File: config.mk
export PLATFORM = asap7
export DESIGN_NAME = game_screen_sequencer
export DESIGN_NICKNAME = d
export VERILOG_FILES = /design/src/rtl/game_pkg.sv /design/src/rtl/frame_timer.sv /design/src/rtl/game_screen_sequencer.sv
export SDC_FILE = /design/constraint.sdc
export NUM_CORES = 1
export LEC_CHECK = 0
export ABC_CLOCK_PERIOD_IN_PS = 357
export BUFFER_PORTS_ARGS = -buffer_cell BUFx2_ASAP7_75t_R
export CAP_MARGIN = 20
export CORE_MARGIN = 0.5
export CORE_UTILIZATION = 60
export CORNER = BC
export CTS_CLUSTER_SIZE = 30
export DETAILED_ROUTE_END_ITERATION = 8
export GPL_TIMING_DRIVEN = 0
export PLACE_DENSITY = 0.9
export SYNTH_ARGS = -nofsm -noshare
export SYNTH_HDL_FRONTEND = slang
export SYNTH_SLANG_ARGS = --single-unit
File: constraint.sdc
# times in ps, capacitances in fF
create_clock -name iVGA_CLK -period 357 [get_ports iVGA_CLK]
set_clock_uncertainty 20 [all_clocks]
set_input_delay 17.85 -clock iVGA_CLK [delete_from_list [all_inputs] [get_ports iVGA_CLK]]
set_output_delay 17.85 -clock iVGA_CLK [all_outputs]
set_load 5 [all_outputs]
File: src/rtl/game_pkg.sv
// Shared types and constants for the game screen sequencer: screen states, powerup codes
// and the powerup LFSR.
package game_pkg;

   typedef enum logic [2:0] {
      StLogo,
      StGetReady,
      StPlay,
      StTimesUp,
      StLeader
   } screen_e;

   localparam logic [1:0] PuSnitch     = 2'd0;
   localparam logic [1:0] PuTimeTurner = 2'd1;
   localparam logic [1:0] PuLightning  = 2'd2;
   localparam logic [1:0] PuBroom      = 2'd3;

   localparam logic [3:0] LfsrSeed = 4'b1001;

   // x^4 + x^3 + 1, shifting towards the MSB.
   function automatic logic [3:0] lfsr_next(input logic [3:0] s);
      return {s[2:0], s[3] ^ s[2]};
   endfunction

   // One-hot powerup flags {broom, lightning, time_turner, snitch}.
   function automatic logic [3:0] pu_onehot(input logic [1:0] code, input logic two_player);
      logic [1:0] sel;
      sel = (two_player && (code == PuSnitch)) ? PuBroom : code;
      return 4'b0001 << sel;
   endfunction

endpackage

File: src/rtl/frame_timer.sv
// Frame and second tick generator: detects the falling edge of registered vertical sync and
// divides frames down to game seconds.
module frame_timer #(
   parameter int unsigned FRAMES_PER_SEC = 60
) (
   input  logic iVGA_CLK,
   input  logic iRST_n,
   input  logic vs_i,
   input  logic clear_i,
   output logic frame_tick_o,
   output logic sec_tick_o
);

   localparam int unsigned CntW = (FRAMES_PER_SEC > 1) ? $clog2(FRAMES_PER_SEC) : 1;

   logic            vs_q, vs_qq;
   logic [CntW-1:0] cnt_q, cnt_d;

   assign frame_tick_o = vs_qq & ~vs_q;
   assign sec_tick_o   = frame_tick_o && (cnt_q == CntW'(FRAMES_PER_SEC - 1));

   always_comb begin
      cnt_d = cnt_q;
      if (clear_i || sec_tick_o) begin
         cnt_d = '0;
      end else if (frame_tick_o) begin
         cnt_d = cnt_q + CntW'(1);
      end
   end

   // Sync history resets low so a high iVS at reset release is not seen as an edge.
   always_ff @(posedge iVGA_CLK or negedge iRST_n) begin
      if (!iRST_n) begin
         vs_q  <= 1'b0;
         vs_qq <= 1'b0;
         cnt_q <= '0;
      end else begin
         vs_q  <= vs_i;
         vs_qq <= vs_q;
         cnt_q <= cnt_d;
      end
   end

endmodule

File: src/rtl/game_screen_sequencer.sv
// Game screen sequencer: LOGO -> GET_READY -> PLAY -> TIMES_UP -> LEADER, paced by frame ticks.
// Define GAME_SCREEN_POWERUP_EN to build the LFSR-driven powerup scheduler.
module game_screen_sequencer
   import game_pkg::*;
#(
   parameter int unsigned FRAMES_PER_SEC  = 60,
   parameter int unsigned READY_SEC       = 3,
   parameter int unsigned PLAY_SEC        = 60,
   parameter int unsigned TIMES_UP_SEC    = 3,
   parameter int unsigned LEADER_SEC      = 10,
   parameter int unsigned PU_PERIOD_SEC   = 10,
   parameter int unsigned PU_DURATION_SEC = 5
) (
   input  logic       iVGA_CLK,
   input  logic       iRST_n,
   input  logic       iVS,
   input  logic       start_btn,
   input  logic       two_player_sel,
   input  logic       house_valid,
   output logic       logo,
   output logic       get_ready,
   output logic       play,
   output logic       times_up,
   output logic       leaderboard,
   output logic       two_player_mode,
   output logic       snitch_powerup,
   output logic       time_turner_powerup,
   output logic       lightning_powerup,
   output logic       broom_powerup,
   output logic [6:0] time_left
);

   if (PLAY_SEC == 0 || PLAY_SEC > 127) begin : g_bad_play_sec
      $error("PLAY_SEC must be in 1..127");
   end
   if (PU_DURATION_SEC >= PU_PERIOD_SEC) begin : g_bad_pu_timing
      $error("PU_DURATION_SEC must be less than PU_PERIOD_SEC");
   end

   screen_e     state_q, state_d;
   logic        state_chg;
   logic        frame_tick, sec_tick;
   logic        start_q, start_edge;
   logic        start_pend_q, start_pend_d;
   logic        two_d;
   logic [6:0]  tl_q, tl_d;
   logic [15:0] sec_cnt_q, sec_cnt_d;

   frame_timer #(
      .FRAMES_PER_SEC(FRAMES_PER_SEC)
   ) u_frame_timer (
      .iVGA_CLK    (iVGA_CLK),
      .iRST_n      (iRST_n),
      .vs_i        (iVS),
      .clear_i     (state_chg),
      .frame_tick_o(frame_tick),
      .sec_tick_o  (sec_tick)
   );

   assign start_edge = start_btn & ~start_q;
   assign state_chg  = (state_d != state_q);
   assign time_left  = tl_q;

   always_comb begin
      state_d = state_q;
      if (frame_tick) begin
         case (state_q)
            StLogo:     if (start_pend_q && house_valid) state_d = StGetReady;
            StGetReady: if (sec_tick && sec_cnt_q == 16'(READY_SEC - 1)) state_d = StPlay;
            StPlay:     if (sec_tick && tl_q == 7'd1) state_d = StTimesUp;
            StTimesUp:  if (sec_tick && sec_cnt_q == 16'(TIMES_UP_SEC - 1)) state_d = StLeader;
            StLeader: begin
               if (start_pend_q || (sec_tick && sec_cnt_q == 16'(LEADER_SEC - 1))) begin
                  state_d = StLogo;
               end
            end
            default:    state_d = StLogo;
         endcase
      end
   end

   always_comb begin
      sec_cnt_d    = sec_cnt_q;
      start_pend_d = start_pend_q;
      two_d        = two_player_mode;
      tl_d         = tl_q;
      if (state_chg) begin
         sec_cnt_d    = '0;
         start_pend_d = 1'b0;
      end else begin
         if (sec_tick) sec_cnt_d = sec_cnt_q + 16'd1;
         // Presses are only remembered where they can act.
         if (start_edge && (state_q == StLogo || state_q == StLeader)) start_pend_d = 1'b1;
      end
      if (state_q == StLogo && state_d == StGetReady) two_d = two_player_sel;
      if (state_d != StPlay) begin
         tl_d = '0;
      end else if (state_q != StPlay) begin
         tl_d = 7'(PLAY_SEC);
      end else if (sec_tick && tl_q != '0) begin
         tl_d = tl_q - 7'd1;
      end
   end

   always_ff @(posedge iVGA_CLK or negedge iRST_n) begin
      if (!iRST_n) begin
         state_q         <= StLogo;
         start_q         <= 1'b0;
         start_pend_q    <= 1'b0;
         sec_cnt_q       <= '0;
         tl_q            <= '0;
         two_player_mode <= 1'b0;
         logo            <= 1'b1;
         get_ready       <= 1'b0;
         play            <= 1'b0;
         times_up        <= 1'b0;
         leaderboard     <= 1'b0;
      end else begin
         state_q         <= state_d;
         start_q         <= start_btn;
         start_pend_q    <= start_pend_d;
         sec_cnt_q       <= sec_cnt_d;
         tl_q            <= tl_d;
         two_player_mode <= two_d;
         logo            <= (state_d == StLogo);
         get_ready       <= (state_d == StGetReady);
         play            <= (state_d == StPlay);
         times_up        <= (state_d == StTimesUp);
         leaderboard     <= (state_d == StLeader);
      end
   end

`ifdef GAME_SCREEN_POWERUP_EN
   logic [3:0]  lfsr_q, lfsr_d;
   logic [15:0] pu_cnt_q, pu_cnt_d;
   logic [15:0] pu_left_q, pu_left_d;
   logic [3:0]  pu_q, pu_d;
   logic        in_play, launch;

   // A launch on the exiting sec_tick is dropped because in_play is already false.
   assign in_play = (state_q == StPlay) && (state_d == StPlay);
   assign launch  = in_play && sec_tick && (pu_cnt_q == 16'(PU_PERIOD_SEC - 1));

   always_comb begin
      lfsr_d    = frame_tick ? lfsr_next(lfsr_q) : lfsr_q;
      pu_cnt_d  = pu_cnt_q;
      pu_left_d = pu_left_q;
      pu_d      = pu_q;
      if (!in_play) begin
         pu_cnt_d  = '0;
         pu_left_d = '0;
         pu_d      = '0;
      end else if (sec_tick) begin
         pu_cnt_d = launch ? '0 : pu_cnt_q + 16'd1;
         if (launch) begin
            pu_d      = pu_onehot(lfsr_q[1:0], two_player_mode);
            pu_left_d = 16'(PU_DURATION_SEC);
         end else if (pu_left_q != '0) begin
            pu_left_d = pu_left_q - 16'd1;
            if (pu_left_q == 16'd1) pu_d = '0;
         end
      end
   end

   always_ff @(posedge iVGA_CLK or negedge iRST_n) begin
      if (!iRST_n) begin
         lfsr_q    <= LfsrSeed;
         pu_cnt_q  <= '0;
         pu_left_q <= '0;
         pu_q      <= '0;
      end else begin
         lfsr_q    <= lfsr_d;
         pu_cnt_q  <= pu_cnt_d;
         pu_left_q <= pu_left_d;
         pu_q      <= pu_d;
      end
   end

   assign snitch_powerup      = pu_q[PuSnitch];
   assign time_turner_powerup = pu_q[PuTimeTurner];
   assign lightning_powerup   = pu_q[PuLightning];
   assign broom_powerup       = pu_q[PuBroom];
`else
   assign snitch_powerup      = 1'b0;
   assign time_turner_powerup = 1'b0;
   assign lightning_powerup   = 1'b0;
   assign broom_powerup       = 1'b0;
`endif

endmodule
### Yosys cells after proc, flatten, opt, wreduce, memory -nomap -nowiden

Index checks and enable logic that the tools add are counted.

* input bits: 6
* logic and storage cells: 70
* register bits after elaboration: 42

* add/sub/neg operators: 3
* bitwise gates (word level): 4
* multiplexer cells: 16
* reductions and logical operators: 18
* equal/unequal tests: 15

Operators by type and width (number)
* $mux W16: 2
* $mux W7: 3
* $mux W3: 6
* $add A16 B1 Y16 const B: 1
* $eq A16 B2 Y1 const B: 1
* $eq A16 B4 Y1 const B: 1
* $pmux W3 S5: 1
* $eq A3 B2 Y1 const B: 4
* $mux W6: 2
* $logic_and A1 B1 Y1: 8
* $eq A7 B1 Y1 const B: 1
* $reduce_bool A7 Y1: 1
* $sub A7 B1 Y7 const B: 1
* $add A6 B1 Y6 const B: 1
* $eq A3 B1 Y1 const B: 2
* $eq A3 B3 Y1 const B: 2
* $eq A6 B6 Y1 const B: 1
* $logic_not A3 Y1: 2
* $ne A3 B2 Y1 const B: 2
* $reduce_bool A2 Y1: 3
* $logic_or A1 B1 Y1: 3
* $ne A3 B3 Y1: 1
* $reduce_bool A3 Y1: 1
* $and A1 B1 Y1: 2
* other kinds (2): 4

### Logic depth before layout (Yosys ltp)

Gate-level depths: netlist of the first run.

* word-level depth: 11
* depth in mapped cells: 8

### Modules after synthesis

From an unflattened synthesis of the first run, not the netlist that was laid out.

* cells, all modules: 248
* area, all modules: 35.240 sq um

By module, submodules not included
* game_screen_sequencer: sequential area each 12.889 sq um, area each 29.014 sq um, cells each 205, instances 1
* frame_timer: sequential area each 3.033 sq um, area each 6.226 sq um, cells each 43, instances 1

### Least setup slack after synthesis of the first run

Ideal clock, no wire load.

* path type: reg-to-reg
* from: register u_frame_timer.cnt_q[2]
* to: register sec_cnt_q[10]
* path slack: 90.1 ps
* clock period less this slack: 266.9 ps
* data arrival time: 242.1 ps
* stages on the path, launching flop included: 9
* buffers on the path: 2
* cells stage by stage: DFFASRHQNx1 > INVx2 > OR4x1 > BUFx3 > OR5x1 > AO221x1 > OA211x2 > BUFx6f > AND2x4

* longest elaborated chain between the ends: 9

Ends and longest elaborated chain
* start: declaration: RTL line frame_timer.sv:17 `logic [CntW-1:0] cnt_q, cnt_d;`
* start signal: assignment: RTL line frame_timer.sv:40 `cnt_q <= cnt_d;`
* $eq A6 B6 Y1 (*): RTL line frame_timer.sv:20 `assign sec_tick_o = frame_tick_o && (cnt_q == CntW'(FRAMES_PER_SEC - 1));`
* $logic_and A1 B1 Y1 (*): RTL line frame_timer.sv:20
* $logic_and A1 B1 Y1: RTL line game_screen_sequencer.sv:73 `if (start_pend_q || (sec_tick && sec_cnt_q == 16'(LEADER_SEC - 1))) begin`
* $logic_or A1 B1 Y1: RTL line game_screen_sequencer.sv:73
* $mux W3: RTL line game_screen_sequencer.sv:73
* $pmux W3 S5: RTL line game_screen_sequencer.sv:67 `case (state_q)`
* $mux W3: RTL line game_screen_sequencer.sv:66 `if (frame_tick) begin`
* $ne A3 B3 Y1: RTL line game_screen_sequencer.sv:61 `assign state_chg = (state_d != state_q);`
* $mux W16 / $reduce_bool A2 Y1 (equally long branches)
* end signal: assignment: RTL line game_screen_sequencer.sv:122 `sec_cnt_q <= sec_cnt_d;`
* end: declaration: RTL line game_screen_sequencer.sv:47 `logic [15:0] sec_cnt_q, sec_cnt_d;`

Every way passes the cells marked *; elsewhere a longest branch is shown, timed or not.
A chain may end at the register's enable or synchronous reset.

### Final worst setup path of the first run

* from: register u_frame_timer.cnt_q[2]
* to: register sec_cnt_q[8]

Same word-level chain as after synthesis.

==> results of run 1 <==
==> worst paths after layout <==
| path | start | to | cells past startpoint |
|---|---|---|---|
| max | u_frame_timer.cnt_q[2]$_DFFE_PN0P_ | sec_cnt_q[8]$_DFFE_PN0P_ | 8 |
| min in group asynchronous | iRST_n | logo$_DFF_PN1_ | 7 |
| max in group asynchronous | iRST_n | sec_cnt_q[5]$_DFFE_PN0P_ | 7 |
| min reg2reg | u_frame_timer.vs_q$_DFF_PN0_ | u_frame_timer.vs_qq$_DFF_PN0_ | 1 |
| max reg2reg | u_frame_timer.cnt_q[2]$_DFFE_PN0P_ | sec_cnt_q[8]$_DFFE_PN0P_ | 8 |
| min | two_player_sel | two_player_mode$_DFFE_PN0P_ | 5 |
==> sequential cells by signal, summed over array words and instances (netlist names), 3 cells and up <==
| name | flops |
|---|---|
| time_left | 7 |
| u_frame_timer.cnt_q | 6 |
| state_q | 3 |
| sec_cnt_q | 16 |
==> per-stage QoR <==
step                total power, uW  cell area [um2]
floorplan                     265.6            37.47
global placement              284.9            40.42
detailed placement            286.3            40.42
CTS                           378.9            42.49
global route                  389.9            42.49
finish                        378.5            42.49
==> worst reg2reg max path: stages (launching register included) <==
cell         delay, ps
DFFASRHQNx1         64
INVx2               12
OR4x1               26
BUFx3               19
OR5x1               46
AO221x1             25
OA211x2             35
BUFx6f              22
AND2x4              20
==> layout by cell type (no fill, tap or decap), types with 3 or more instances in the layout <==
cell	Yosys	routed
AND3x2	6	6
OR5x1	7	7
BUFx6f	3	3
TIEHIx1	1	42
OR4x1	16	16
AND2x2	5	5
NOR2x1	4	4
XOR2x2	6	6
TIELOx1	1	4
AO21x1	8	8
XNOR2x2	9	9
OR3x1	12	12
INVx1	30	30
BUFx2	12	55
OA211x2	4	4
AND3x1	13	13
OAI21x1	5	5
OA21x2	3	3
AND4x1	11	11
NAND2x1	19	19
AND2x4	12	12
DFFASRHQNx1	42	42
==> kinds of logic after synthesis <==
logic type                Yosys count  share of synthesized area
AOI/OAI and AO/OA                  27                    0.08450
DFF                                42                     0.4479
buffers and inverters              48                    0.07957
and+or+nand+nor                   111                     0.3179
other                               2                   0.002461
xor gates and xnor gates           15                    0.06768
==> report_power, final <==
group          switching (uW)  total, uW  leakage, uW  internal (uW)
Clock                    63.5       88.4     0.000397           24.9
Combinational            69.0        128       0.0174           58.6
Sequential               17.6        163      0.00441            145
==> metal layers <==
metal,wire length [um],part of all wire
M7,0,0
M6,0,0
M5,16,0.027
M4,56,0.095
M3,302,0.51
M2,213,0.36
==> cell type report <==
type                       count  area, um2  area share
buffer                        16      1.400     0.03294
clock buffer                   5     0.3645    0.008579
clock inverter                 3     0.2479    0.005834
inverter                      32      1.429     0.03363
multi-input combinational    153      16.71      0.3933
sequential                    42      15.92      0.3747
tap                           56      1.633     0.03844
tie                           46      2.012     0.04736
timing repair buffer          38      2.770     0.06520
==> flow_metrics.tcl, run 1 <==
set metrics [dict create \
    synth_area_leaders "DFFASRHQNx1, AND2x4, NAND2x1" \
    syn-cell-area_um2 35.55 \
    core-area_um2 57.56 \
    maxCapViolations 0 \
    grt_max_degree 42 \
    avgViaCountPerCell 6.529 \
    finalHoldViolations 0 \
    ir_worst_vdd_uv 2371 \
    first_global_vias 2268 \
    synthCells 245 \
    worstPathArrival_ps 310 \
    stdcell_count 391 \
    tightest_slew_ps 130.8 \
    htree_levels 2 \
    yosys_warnings 1 \
    num_io_pins 23 \
    place_ws_ps 74.60 \
    cts_resized 0 \
    worstPathRequired_ps 377 \
    grt_usage 0.09882 \
    yosys.area.top_type "DFFASRHQNx1" \
    routed_wl_um 588 \
    status "finished clean" \
    cts_setup_buffers 0 \
    dieHeight_um 8.696 \
    layout-drive-gt1-share 0.3313 \
    async_flop_share 1.000 \
    wire_per_inst_um 1.504 \
    cts_buffers 5 \
    timing.hold.ws_ps 3.557 \
    via_count 2553 \
    ys_ff_latch 42 \
    gp_congestion 0.5169 \
    cpMaxStageDelayCell "DFFASRHQNx1" \
    tritoncts "done" \
    p_leak_uw 0.02222 \
    clock_path_buffers 2 \
    tns_ps 0 \
    fill_cells 278 \
    die_x_um 8.696 \
    path_clk_slew_ps 31 \
    area_growth_pct 19.52 \
    path_buf_inv 3 \
    grt_pass1_wl_um 964 \
    synth_flop_cell "DFFASRHQNx1" \
    hold_path.class "input pin to flip-flop" \
    period_minus_slack_ps 290.2 \
    finish.utilization 0.7381 \
    ctsHoldBuffers 20 \
    initial_core_util 0.6175 \
    dp_hpwl_um 421.1 \
    post-route-period-util 0.8128 \
    drt_first_pass_iters 4 \
    die_area_um2 75.62 \
    cts_root_buf "BUFx2" \
    nets 340 \
    portBuffers 18 \
    synth.top_cells.by_count "DFFASRHQNx1, INVx1, NAND2x1, OR4x1, AND3x1" \
    crit_type "flip-flop to flip-flop" \
    yosysMostFrequentCell "DFFASRHQNx1" \
    finalSetupViolations 0 \
    cp-start-kind "flip-flop" \
    antenna_cells 0 \
    seq_area_frac_synth 0.4479 \
    syn-mean-instance-area_um2 0.1451 \
    synth_top_area_share 0.4479 \
    grtUsagem4 0.02114 \
    power_density_nw_per_um2 8908 \
    final_max_slew_viol_count 0 \
    use_m3 0.2003 \
    num_rows 28 \
    fin_ws_ps 66.82 \
    cp_cell_sequence "INVx2 > OR4x1 > BUFx3 > OR5x1 > AO221x1 > OA211x2 > BUFx6f > AND2x4" \
    cp-end-kind "flip-flop" \
    rrSetupSlack_ps 67 \
    placed_cells 363 \
    synth.distinct_cells 33 \
    drtIter0Drc 67 \
    critPathMaxStageDelay_ps 64 \
    overflow 0 \
    fmax_mhz 3446 \
    clkLatencyLatePin_ps 41 \
    groute.layer.m2.usage 0.2315 \
    busiest_layer "M2" \
    ant_nets 0 \
    maxSlewHeadroom 0.5914 \
    clock_sinks 42 \
    drc 0 \
    cp_top_family "simple AND/OR/NAND/NOR gates" \
    critPathMaxFanout 10 \
    rsz0062_at_grt "no" \
]
Note: power is estimated with default switching activity, not from simulation.
==> run 2, diff against run 1 <==
ABC_CLOCK_PERIOD_IN_PS = 275   (was 357)
clock period = 275 ps   (was 357 ps; I/O delays follow)
==> flow_metrics.tcl, run 2 (synthesis results as in run 1) <==
set metrics [dict create \
    status "finished clean" \
    hold_start "iVS" \
    crit_type "flip-flop to flip-flop" \
    post-route-period-util 0.9794 \
    routed_wl_um 600 \
    finalHoldViolations 0 \
    clock_sinks 42 \
    tightest_slew_ps 138.4 \
    grt_pass1_wl_um 983 \
    wl_m3_um 312 \
    initial_core_util 0.6175 \
    dieHeight_um 8.696 \
    portBuffers 18 \
    cts_root_buf "BUFx2" \
    reg2reg_from "u_frame_timer.cnt_q[3]$_DFFE_PN0P_" \
    clkLatencyLatePin_ps 41 \
    hold_path.class "input pin to flip-flop" \
    wl_m2_um 217 \
    avgViaCountPerCell 6.370 \
    layout-drive-gt1-share 0.3573 \
    largest_reg_flops 16 \
    rsz0062_at_grt "no" \
    die_x_um 8.696 \
    final_max_slew_viol_count 0 \
    via_count 2567 \
    worstPathRequired_ps 284 \
    num_rows 28 \
    tritoncts "done" \
    core-area_um2 57.56 \
    finalSetupViolations 0 \
    clock_path_buffers 2 \
    cts_buffers 5 \
    antenna_cells 0 \
    drt_first_pass_iters 4 \
    power_uw 495.8 \
    wl_m4_um 55 \
    cp-start-kind "flip-flop" \
    mostFrequentLayoutCells "BUFx2, DFFASRHQNx1, TIEHIx1" \
    worstPathArrival_ps 279 \
    maxSlewHeadroom 0.5675 \
    drtIter0Drc 46 \
    path_clk_slew_ps 31 \
    die_area_um2 75.62 \
    p_leak_uw 0.02387 \
    ant_nets 0 \
    drc 0 \
    cp-end-kind "flip-flop" \
    placed_cells 363 \
    regMostFlops "sec_cnt_q" \
    stdcell_count 403 \
    num_io_pins 23 \
    wire_per_inst_um 1.489 \
    period_minus_slack_ps 269.3 \
    area_growth_pct 22.56 \
    nets 352 \
    htree_levels 2 \
    first_global_vias 2311 \
    overflow 0 \
    startpoint "u_frame_timer.cnt_q[3]$_DFFE_PN0P_" \
    maxCapViolations 0 \
    final_common_cell "BUFx2" \
    power_density_nw_per_um2 11380 \
    ir_worst_vdd_uv 3087 \
    gp_congestion 0.5169 \
    grt_usage 0.1006 \
    tns_ps 0 \
    fmax_mhz 3713 \
    dp_hpwl_um 421.1 \
    critPathMaxFanout 10 \
    grt_max_degree 42 \
]
run 2: changes by cell type in the layout (fill, tap and decap cells not counted), sizes merged:
cell,change
BUF,+12
run 2: per-layer routing:
layer	part of all wire	up-vias	track usage
M6	0	0	0
M4	0.092	23	0.02060
M1	-	992	-
M5	0.025	0	0.03113
M7	0	-	0
M3	0.52	152	0.2053
M2	0.36	1400	0.2356
run 2: through the flow:
step	hold WS (ps)	cell area (um2)	util	setup slack, ps
after global placement	-5.218	40.42	0.7021	-5.803
after CTS	5.608	43.19	0.7503	0.7008
after floorplan	-32.04	37.47	-	8.144
final	7.346	43.57	0.7568	5.666
after global routing	6.468	43.57	0.7568	0.009548
after detailed placement	-5.155	40.42	0.7021	-7.404
run 2: final timing paths:
path                                                       to  cells after the start  slack [ps]
worst min register to register  u_frame_timer.vs_qq$_DFF_PN0_                      1          17
worst min-delay path             u_frame_timer.vs_q$_DFF_PN0_                      6           7
worst max-delay path                sec_cnt_q[12]$_DFFE_PN0P_                      8           6
worst max register to register      sec_cnt_q[12]$_DFFE_PN0P_                      8           6
min in group asynchronous                      logo$_DFF_PN1_                      7          10
max in group asynchronous            sec_cnt_q[0]$_DFFE_PN0P_                      7         156
run 2: where the power goes:
part | internal [uW] | total (uW) | switching [uW]
sequential | 188 | 208 | 19.5
combinational | 79.6 | 174 | 94.1
clock | 32.3 | 114 | 82.1
total | 300 | 496 | 196
run 2: critical path, cell delays in order (launching register included):
cell and delay [ps]:
DFFASRHQNx1 47, BUFx6f 18, OR4x1 26, BUFx3 19
BUFx2 25, OR4x1 35, OR3x1 27, XOR2x2 27
AND2x4 13
run 2: final cells by class:
cell class / instances / area [um2]
clock inverters: 3 / 0.2479
plain buffers: 16 / 1.429
repair buffers: 50 / 3.805
fillers: 267 / 14.00
well taps: 56 / 1.633
inverters: 32 / 1.443
clock buffers: 5 / 0.3645
tie cells: 46 / 2.012
flip-flops and latches: 42 / 15.92
multi-input cells: 153 / 16.71
run 2: timing repair:
item	4_1_cts	5_1_grt
setup endpoints to repair	21	8
gates cloned	0	0
endpoints found under the hold margin	46	0
resized for setup	1	2
setup buffers	7	4
hold buffers	21	0
pin swaps	1	0
==> run 3, diff against run 2 <==
BUFFER_PORTS_ARGS = -buffer_cell BUFx4_ASAP7_75t_R   (was -buffer_cell BUFx2_ASAP7_75t_R)
==> flow_metrics.tcl, run 3 (synthesis results as in run 1) <==
set metrics [dict create \
    status "finished clean" \
    worstPathArrival_ps 279 \
    tns_ps 0 \
    num_io_pins 23 \
    htree_levels 2 \
    place_area_um2 40.94 \
    wire_per_inst_um 1.543 \
    grt_max_degree 43 \
    grt_usage 0.1007 \
    antenna_cells 0 \
    nets 343 \
    period_minus_slack_ps 270.8 \
    tightest_slew_ps 130.3 \
    ir_worst_vdd_uv 3654 \
    rrSetupSlack_ps 4 \
    die_area_um2 75.62 \
    cp-start-kind "flip-flop" \
    p_leak_uw 0.02415 \
    initial_core_util 0.6175 \
    reg2reg_from "u_frame_timer.cnt_q[3]$_DFFE_PN0P_" \
    fin_area_um2 43.48 \
    drc 0 \
    finalHoldViolations 0 \
    avgViaCountPerCell 6.536 \
    drt_first_pass_iters 3 \
    crit_type "flip-flop to flip-flop" \
    rsz0062_at_grt "no" \
    dieHeight_um 8.696 \
    routed_wl_um 608 \
    clkLatencyLatePin_ps 41 \
    grt_pass1_wl_um 988 \
    overflow 0 \
    hold_path.class "input pin to asynchronous set/reset pin" \
    die_x_um 8.696 \
    finish.utilization 0.7553 \
    regMostFlops "sec_cnt_q" \
    fmax_mhz 3693 \
    cp-end-kind "flip-flop" \
    largest_reg_flops 16 \
    tritoncts "done" \
    cts_root_buf "BUFx2" \
    finalSetupViolations 0 \
    clock_sinks 42 \
    r2r_end "sec_cnt_q[15]$_DFFE_PN0P_" \
    maxCapViolations 0 \
    maxSlewHeadroom 0.5929 \
    reg2reg_depth 8 \
    num_rows 28 \
    portBuffers 18 \
    layout-drive-gt1-share 0.3402 \
    critPathMaxFanout 9 \
    dp_hpwl_um 425.6 \
    core-area_um2 57.56 \
    via_count 2575 \
    post-route-period-util 0.9846 \
    power_density_nw_per_um2 11700 \
    worstPathRequired_ps 283 \
    ant_nets 0 \
    cts_buffers 5 \
    final_max_slew_viol_count 0 \
    mostFrequentLayoutCells "DFFASRHQNx1, TIEHIx1, INVx1, BUFx2, NAND2x1" \
    drtIter0Drc 66 \
    clock_path_buffers 2 \
    path_clk_slew_ps 30 \
    power_uw 508.9 \
    gp_congestion 0.5188 \
    first_global_vias 2251 \
    area_growth_pct 22.31 \
]
run 3: power by group:
part | leakage [uW] | switching, uW | total [uW] | internal [uW]
Clock | 0.000468 | 78.3 | 124 | 45.3
Sequential | 0.00441 | 20.4 | 208 | 188
Combinational | 0.0193 | 93.1 | 177 | 83.7
Total | 0.0241 | 192 | 509 | 317
run 3: how the worst max path moves through the flow:
stage / start / to / slack, ps / depth (start not counted)
2_1_floorplan: u_frame_timer.cnt_q[2]$_DFFE_PN0P_ / sec_cnt_q[10]$_DFFE_PN0P_ / 8 / 8
3_3_place_gp: u_frame_timer.cnt_q[2]$_DFFE_PN0P_ / sec_cnt_q[10]$_DFFE_PN0P_ / -6 / 8
3_5_place_dp: u_frame_timer.cnt_q[2]$_DFFE_PN0P_ / sec_cnt_q[15]$_DFFE_PN0P_ / -7 / 8
4_1_cts: sec_cnt_q[1]$_DFFE_PN0P_ / sec_cnt_q[15]$_DFFE_PN0P_ / 0.3 / 7
5_1_grt: u_frame_timer.cnt_q[3]$_DFFE_PN0P_ / sec_cnt_q[12]$_DFFE_PN0P_ / 0.5 / 8
6_report: u_frame_timer.cnt_q[3]$_DFFE_PN0P_ / sec_cnt_q[15]$_DFFE_PN0P_ / 4 / 8
run 3: per-layer routing:
metal | up-vias | GRT usage | wire, um
M5 | 0 | 0.02603 | 15
M6 | 0 | 0 | 0
M7 | - | 0 | 0
M3 | 157 | 0.2078 | 322
M2 | 1417 | 0.2351 | 216
M1 | 974 | - | -
M4 | 27 | 0.02276 | 54
run 3: per-stage QoR:
step / instances / setup slack [ps] / hold WS, ps
after floorplan: 289 / 8.144 / -32.04
after global placement: 363 / -5.638 / -0.03681
after detailed placement: 363 / -7.074 / 0.008427
after CTS: 387 / 0.2616 / 2.401
after global routing: 394 / 0.4964 / 0.8600
final: 394 / 4.223 / 0.8901
run 3: timing repair:
item                                    4_1_cts  5_1_grt
endpoints found under the setup margin       21       12
hold buffers                                 13        0
setup buffers                                 3        7
resized for setup                             0        2
endpoints found under the hold margin        46        0
pin swaps                                     1        0
run 3: area by class of cell:
cell class	instances	area [um2]
Clock inverter	2	0.1458
Inverter	32	1.443
Timing Repair Buffer	41	3.660
Clock buffer	6	0.5395
Tap cell	56	1.633
Fill cell	289	14.08
Buffer	16	1.414
Tie cell	46	2.012
Sequential cell	42	15.92
Multi-Input combinational cell	153	16.71
run 3: worst max-delay path, stage by stage, from the launching register on:
cell,delay (ps)
DFFASRHQNx1,46
BUFx6f,17
OR4x1,26
BUFx3,19
OR5x1,33
BUFx2,23
OR4x1,30
XOR2x2,26
AND2x4,13
